`src/rtl/pam8_pkg.sv`:
```
`default_nettype none
// ============================================================================
//  Module      : pam8_pkg
//  Description : Shared types, widths and helpers for the 8-PAM receive slicer.
//  Revision    : 1.0 - initial release
// ============================================================================
package pam8_pkg;

    // Receive controller states: accumulate energy, pick phase, track symbols
    typedef enum logic [1:0] {
        ACQ    = 2'd0,
        DECIDE = 2'd1,
        LOCK   = 2'd2
    } state_t;

    localparam int SYM_W = 4;
    localparam int IDX_W = 3;
    localparam int UPS   = 4;

    // Map a decision index 0..7 onto the odd PAM level 2*idx-7
    function automatic logic signed [SYM_W-1:0] idx_to_sym(input logic [IDX_W-1:0] i);
        logic [SYM_W-1:0] t;
        t = {i, 1'b1};
        return $signed(t - 4'd8);
    endfunction

endpackage
`default_nettype wire

```
`src/rtl/pam8_slicer.sv`:
```
`default_nettype none
// ============================================================================
//  Module      : pam8_slicer
//  Description : Combinational 8-PAM decision: sample -> index and level.
//  Revision    : 1.0 - initial release
// ============================================================================
module pam8_slicer
    import pam8_pkg::*;
#(
    parameter int STEP_LOG2 = 8
) (
    input  logic signed [15:0]      din,
    output logic [IDX_W-1:0]        idx,
    output logic signed [SYM_W-1:0] sym
);

    // Floor-divide by two steps so thresholds fall on even multiples of STEP;
    // arithmetic shift rounds toward -inf, so a value on a threshold rounds up.
    logic signed [15:0] w_shr;
    logic signed [16:0] w_lvl;

    assign w_shr = din >>> (STEP_LOG2 + 1);
    assign w_lvl = $signed({w_shr[15], w_shr}) + 17'sd4;

    // Clamp the shifted level into the 0..7 decision range
    always_comb begin
        idx = '0;
        if (w_lvl < 17'sd0) begin
            idx = 3'd0;
        end else if (w_lvl > 17'sd7) begin
            idx = 3'd7;
        end else begin
            idx = w_lvl[2:0];
        end
    end

    assign sym = idx_to_sym(idx);

endmodule
`default_nettype wire

```
`src/rtl/pam8_rx_slicer.sv`:
```
`default_nettype none
// ============================================================================
//  Module      : pam8_rx_slicer
//  Description : x4 oversampled 8-PAM receiver: per-phase energy acquisition,
//                phase selection, decimation and symbol slicing.
//  Revision    : 1.0 - initial release
// ============================================================================
module pam8_rx_slicer
    import pam8_pkg::*;
#(
    parameter int STEP_LOG2 = 8,
    parameter int ACQ_LOG2  = 6
) (
    input  logic                    clk,
    input  logic                    nrst,
    input  logic signed [15:0]      din,
    input  logic                    resync,
    output logic                    locked,
    output logic [1:0]              phase,
    output logic                    sym_vld,
    output logic signed [SYM_W-1:0] sym,
    output logic [IDX_W-1:0]        idx
);

    localparam int c_ACC_W = 15 + ACQ_LOG2;
    localparam int c_CNT_W = $clog2(UPS) + ACQ_LOG2;
    localparam logic [c_CNT_W-1:0] c_CNT_LAST = '1;

    state_t               r_state;
    state_t               w_state_nxt;
    logic [1:0]           r_pcnt;
    logic [c_CNT_W-1:0]   r_cnt;
    logic [c_ACC_W-1:0]   r_acc [UPS];
    logic [1:0]           r_phase;
    logic                 r_sym_vld;
    logic signed [SYM_W-1:0] r_sym;
    logic [IDX_W-1:0]     r_idx;

    logic [14:0]          w_abs;
    logic [1:0]           w_best;
    logic [c_ACC_W-1:0]   w_best_val;
    logic                 w_take;
    logic [IDX_W-1:0]     w_sl_idx;
    logic signed [SYM_W-1:0] w_sl_sym;

    // |din| with the single unrepresentable magnitude saturated
    assign w_abs = (din == 16'sh8000) ? 15'h7fff :
                   (din[15] ? 15'(-din) : din[14:0]);

    // Slice only the selected phase, and never in a resync cycle
    assign w_take = (r_state == LOCK) && (r_pcnt == r_phase) && !resync;

    pam8_slicer #(
        .STEP_LOG2 (STEP_LOG2)
    ) u_slicer (
        .din (din),
        .idx (w_sl_idx),
        .sym (w_sl_sym)
    );

    // Largest accumulator wins; strict compare keeps ties on the lowest index
    always_comb begin
        w_best     = 2'd0;
        w_best_val = r_acc[0];
        for (int i = 1; i < UPS; i++) begin
            if (r_acc[i] > w_best_val) begin
                w_best     = 2'(i);
                w_best_val = r_acc[i];
            end
        end
    end

    // Next-state logic; resync overrides every transition
    always_comb begin
        w_state_nxt = r_state;
        case (r_state)
            ACQ:     if (r_cnt == c_CNT_LAST) w_state_nxt = DECIDE;
            DECIDE:  w_state_nxt = LOCK;
            LOCK:    w_state_nxt = LOCK;
            default: w_state_nxt = ACQ;
        endcase
        if (resync) begin
            w_state_nxt = ACQ;
        end
    end

    // State register and free-running phase counter
    always_ff @(posedge clk or negedge nrst) begin
        if (!nrst) begin
            r_state <= ACQ;
            r_pcnt  <= 2'd0;
        end else begin
            r_state <= w_state_nxt;
            r_pcnt  <= r_pcnt + 2'd1;
        end
    end

    // Sample counter and per-phase energy accumulators
    always_ff @(posedge clk or negedge nrst) begin
        if (!nrst) begin
            r_cnt <= '0;
            for (int i = 0; i < UPS; i++) r_acc[i] <= '0;
        end else if (resync) begin
            r_cnt <= '0;
            for (int i = 0; i < UPS; i++) r_acc[i] <= '0;
        end else if (r_state == ACQ) begin
            r_cnt         <= r_cnt + 1'b1;
            r_acc[r_pcnt] <= r_acc[r_pcnt] + {{ACQ_LOG2{1'b0}}, w_abs};
        end
    end

    // Phase capture and registered symbol decisions
    always_ff @(posedge clk or negedge nrst) begin
        if (!nrst) begin
            r_phase   <= 2'd0;
            r_sym_vld <= 1'b0;
            r_sym     <= '0;
            r_idx     <= '0;
        end else begin
            if (r_state == DECIDE && !resync) begin
                r_phase <= w_best;
            end
            r_sym_vld <= w_take;
            if (w_take) begin
                r_sym <= w_sl_sym;
                r_idx <= w_sl_idx;
            end
        end
    end

    assign locked  = (r_state == LOCK);
    assign phase   = r_phase;
    assign sym_vld = r_sym_vld;
    assign sym     = r_sym;
    assign idx     = r_idx;

endmodule
`default_nettype wire

```
`config.mk`:
```
export PLATFORM = ihp-sg13g2
export DESIGN_NAME = pam8_rx_slicer
export DESIGN_NICKNAME = d
export VERILOG_FILES = /design/src/rtl/pam8_pkg.sv /design/src/rtl/pam8_slicer.sv /design/src/rtl/pam8_rx_slicer.sv
export SDC_FILE = /design/constraint.sdc
export NUM_CORES = 1
export LEC_CHECK = 0
export BUFFER_PORTS_ARGS = -buffer_cell sg13g2_buf_1
export CORE_ASPECT_RATIO = 0.8
export CORE_MARGIN = 18
export CORE_UTILIZATION = 33
export DETAILED_ROUTE_END_ITERATION = 10
export SLEW_MARGIN = 40
export SYNTH_ARGS = -nofsm -noshare
export SYNTH_HDL_FRONTEND = slang
export SYNTH_HIERARCHICAL = 1
export SYNTH_SLANG_ARGS = --single-unit
```
`constraint.sdc`:
```
create_clock -name clk -period 3.3 [get_ports clk]
set_clock_uncertainty 0.2 [all_clocks]
set_input_delay 0.66 -clock clk [delete_from_list [all_inputs] [get_ports clk]]
set_output_delay 0.66 -clock clk [all_outputs]
set_load 0.03 [all_outputs]
```
==> impl_summary.md <==
Floorplan
Measured along the y axis, the die boundary spans between 200 and 250 um. The number of tap instances is 0. The area of the placeable core is 50970 sq um.

The horizontal extent of the die is slightly below 300 um. The effective utilization at floorplan is approximately 34%. The die footprint is approximately 70000 sq um. The site row count is between 50 and 60.

The top-level port count is 30.

Finish
In the final layout, the share of cells above drive strength 1 is slightly above 8%. The area added between synthesis and finish is 17.32%. The net count of the finished layout is 1592. The final core utilization is between 30% and 40%.

The number of diodes added for antenna fixing is 0. The count of non-filler cells in the finished layout is roughly 1600. The layout has 3286 filler cells.

Pwr
The worst vdd rail ir drop is 8.076 mV. In this run the power density over the cells is 182.8 nW/um^2. The leakage dissipation is around 2000 nW.

Setup path
The startpoint type of the worst setup path is a register. The critical path data required time is 3280 ps. STA classifies the critical path endpoint as a register.

Along the worst path, the maximum fanout reaches 8. The type of the worst setup path is reg2reg. The worst endpoint data arrival time is roughly 3500 ps.

Timing
Setup violations remaining at the end of the flow were counted as 26. The worst-margin pin slew is around 930 ps. The number of max-fanout violations in the final report was 1. The share of the cycle needed by the critical path after routing is 105.9%.

Setup repair after global routing could not meet its margin everywhere. The final-report max-slew violation count is 0. The hold violation total from the final report came to 0.

The achievable clock frequency is around 290 MHz. Once routing completed, OpenROAD measured the worst setup slack at -193.2 ps. Measured against its own limit, the worst slew margin works out to approximately 63%. The final sum of negative setup slack is -1585 ps. The smallest clock period supported by the final layout is computed as roughly 3500 ps.

CTS
The maximum number of buffers from clock root to sink is 2. The number of sinks handled by clock tree synthesis is roughly 110. The tree is rooted in a sg13g2_buf_8. The post-cts hold buffer count is 0. The later-pin clock latency in the skew report is about 300 ps. Clock-pin slew was measured on the worst setup and hold paths at 30 ps. The maximum level of the CTS H-tree is 4. TritonCTS built the clock tree.

The number of clock buffers added by TritonCTS is 17.

Route
The first-pass detailed-route iteration total is 5. The number of design-rule violations left by the first detailed-router iteration is around 510. The final antenna-violating net count is 0. The routed via count divided by cell count is between 6 and 7. Dividing the detail-routed wire length by the instance count gives about 27 um. For this block, the via count after detailed routing is between 9000 and 10000. Summed over all layers, the routed wires come to approximately 43000 um.

The post-detailed-route DRC marker count is 0.

Synthesis
Synthesis produced a netlist with a net count of 1300. The cell area after synthesis is ~17000 sq um. For this run, the register share of the synthesized area comes to 30.33%. For this run, the number of Yosys warnings is 4. The average cell area after synthesis is around 13 sq um. By area the synthesized netlist is led by sg13g2_dfrbpq_1 (30%), sg13g2_o21ai_1 (9.2%), sg13g2_nand2_1 (7.3%). The total of flip-flops plus latches after synthesis is approximately 110. The commonest cells after synthesis are sg13g2_o21ai_1 (174), sg13g2_nand2_1 (172), sg13g2_dfrbpq_1 (106). The most common cell in the synthesized netlist is sg13g2_o21ai_1. The most common flop cell mapped by yosys is sg13g2_dfrbpq_1. The number of different library cells used by synthesis comes to 38. sg13g2_dfrbpq_1 takes more of the synthesized area than any other cell. The fraction of synthesized cell area taken by the top area cell type is 30.33%. After technology mapping, the gate count stands at 1281.

Global route
The total grt overflow is 0. Entering global routing, the biggest net connects 17 pins. The overall fraction of global-route tracks in use is a little under 8%. The number of antenna violations at the first check in global routing is 0. The first-pass GRT wire length is between 60000 and 70000 um. The number of global-route vias before repair is between 9000 and 10000.

Flow run
Across the run, the number of max-cap violations was 0.

Worst hold path
The class of the tightest hold or removal check is reg2reg.

Outcome
The checks that failed: max-fanout violations, negative setup slack. The flow ran to the end, but the final reports show violations.

Placement
In this run, placement finished with an instance count of 1506. The count of input and output buffers is 29. At the end of routability-driven placement, the weighted congestion stood at 0.5337. The HPWL after detailed placement is 34130 um.
[sequential cells by signal, indices dropped and copies added (netlist names)]
register,cells
r_acc,84
r_pcnt,2
sym_vld,1
idx,3
r_state,2
sym,4
r_cnt,8
phase,2
[critical path, stage by stage, from the launching register on]
cell and delay [ps]:
sg13g2_dfrbpq_2 200, sg13g2_xnor2_1 130, sg13g2_nand4_1 160, sg13g2_buf_4 110, sg13g2_or4_1 220, sg13g2_a21o_1 160, sg13g2_a21oi_2 110, sg13g2_buf_2 110
sg13g2_buf_8 80, sg13g2_o21ai_1 70, sg13g2_or4_1 220, sg13g2_nor4_2 150, sg13g2_buf_2 110, sg13g2_o21ai_1 80, sg13g2_nor2_2 90, sg13g2_a21oi_2 110
sg13g2_buf_1 100, sg13g2_buf_1 70, sg13g2_a21o_1 120, sg13g2_xnor2_1 100, sg13g2_or4_1 240, sg13g2_or4_1 220, sg13g2_o21ai_1 120, sg13g2_o21ai_1 90
[cells in the final DEF (no fill, tap or decap), types with 34 or more instances in the layout]
| cell type | n |
|---|---|
| sg13g2_inv_1 | 92 |
| sg13g2_buf_1 | 336 |
| sg13g2_nor2_1 | 76 |
| sg13g2_xnor2_1 | 54 |
| sg13g2_nand2_1 | 170 |
| sg13g2_o21ai_1 | 174 |
| sg13g2_and2_1 | 34 |
| sg13g2_nand2b_1 | 52 |
| sg13g2_buf_2 | 45 |
| sg13g2_dfrbpq_1 | 102 |
| sg13g2_a21oi_1 | 63 |
[cell type report]
type / instances / area [sq um] / area share [%]
multi-input combinational: 961 / 10340 / 51.47
sequential: 106 / 5200 / 25.89
timing repair buffer: 400 / 3290 / 16.38
clock buffer: 17 / 749.3 / 3.731
inverter: 86 / 468.1 / 2.331
clock inverter: 6 / 32.66 / 0.1626
tie: 1 / 7.258 / 0.03613
[routing by layer]
layer   vias up  global-route usage [%]  wire (um)  part of all wire [%]
Metal2     4553                   17.06      19630                    46
Metal5        -                       0         58                  0.13
Metal4        3                  0.1604       1618                   3.8
Metal3      291                   14.73      21690                    50
Metal1     5054                       -          -                     -
[power by group]
group / total (mW) / switching, mW / internal [mW]
Clock: 1.13 / 0.393 / 0.732
Combinational: 0.718 / 0.393 / 0.325
Sequential: 1.83 / 0.0327 / 1.79
Total: 3.67 / 0.819 / 2.85
[cells by family (layout without fill, tap and decap cells)]
family                 Yosys count  in the layout  synth area share (%)
AND/OR/NAND/NOR                504            504                 25.41
AO/OA/AOI/OAI                  323            323                 18.91
buffers and inverters          213            509                 10.34
flip-flops                     106            106                 30.33
XOR/XNOR                        81             81                 6.868
multiplexers                    53             53                 8.087
other                            1              1               0.04239
[metrics by stage]
| stage | area (sq um) | setup slack, ps | hold slack, ps | total power [mW] |
|---|---|---|---|---|
| after floorplan | 17200 | -76.63 | 68.74 | 2.285 |
| after global placement | 18560 | -311.7 | 75.15 | 2.490 |
| after detailed placement | 18560 | -359.2 | 92.61 | 2.503 |
| after CTS | 19720 | -85.81 | 102.6 | 3.643 |
| after global routing | 20090 | -364.1 | 128.4 | 3.787 |
| final | 20090 | -193.2 | 105.1 | 3.671 |
[what timing repair did]
item	CTS	global route
cloned	0	0
resized for setup	28	36
pin swaps	23	63
setup buffers	28	21
endpoints found under the setup margin	11	46
[path summary, 6_finish.rpt]
path	cells past startpoint	from	slack [ps]	end
max	23	r_acc[76]$_DFFE_PN0P_	-190	phase[1]$_DFFE_PN0P_
min	2	r_acc[13]$_DFFE_PN0P_	110	r_acc[13]$_DFFE_PN0P_
max reg2reg	23	r_acc[76]$_DFFE_PN0P_	-190	phase[1]$_DFFE_PN0P_
min reg2reg	2	r_acc[13]$_DFFE_PN0P_	110	r_acc[13]$_DFFE_PN0P_
max in group asynchronous	4	nrst	1530	r_acc[49]$_DFFE_PN0P_
min in group asynchronous	1	nrst	550	r_cnt[4]$_DFFE_PN0P_
Power figures use the tool's default switching activity.
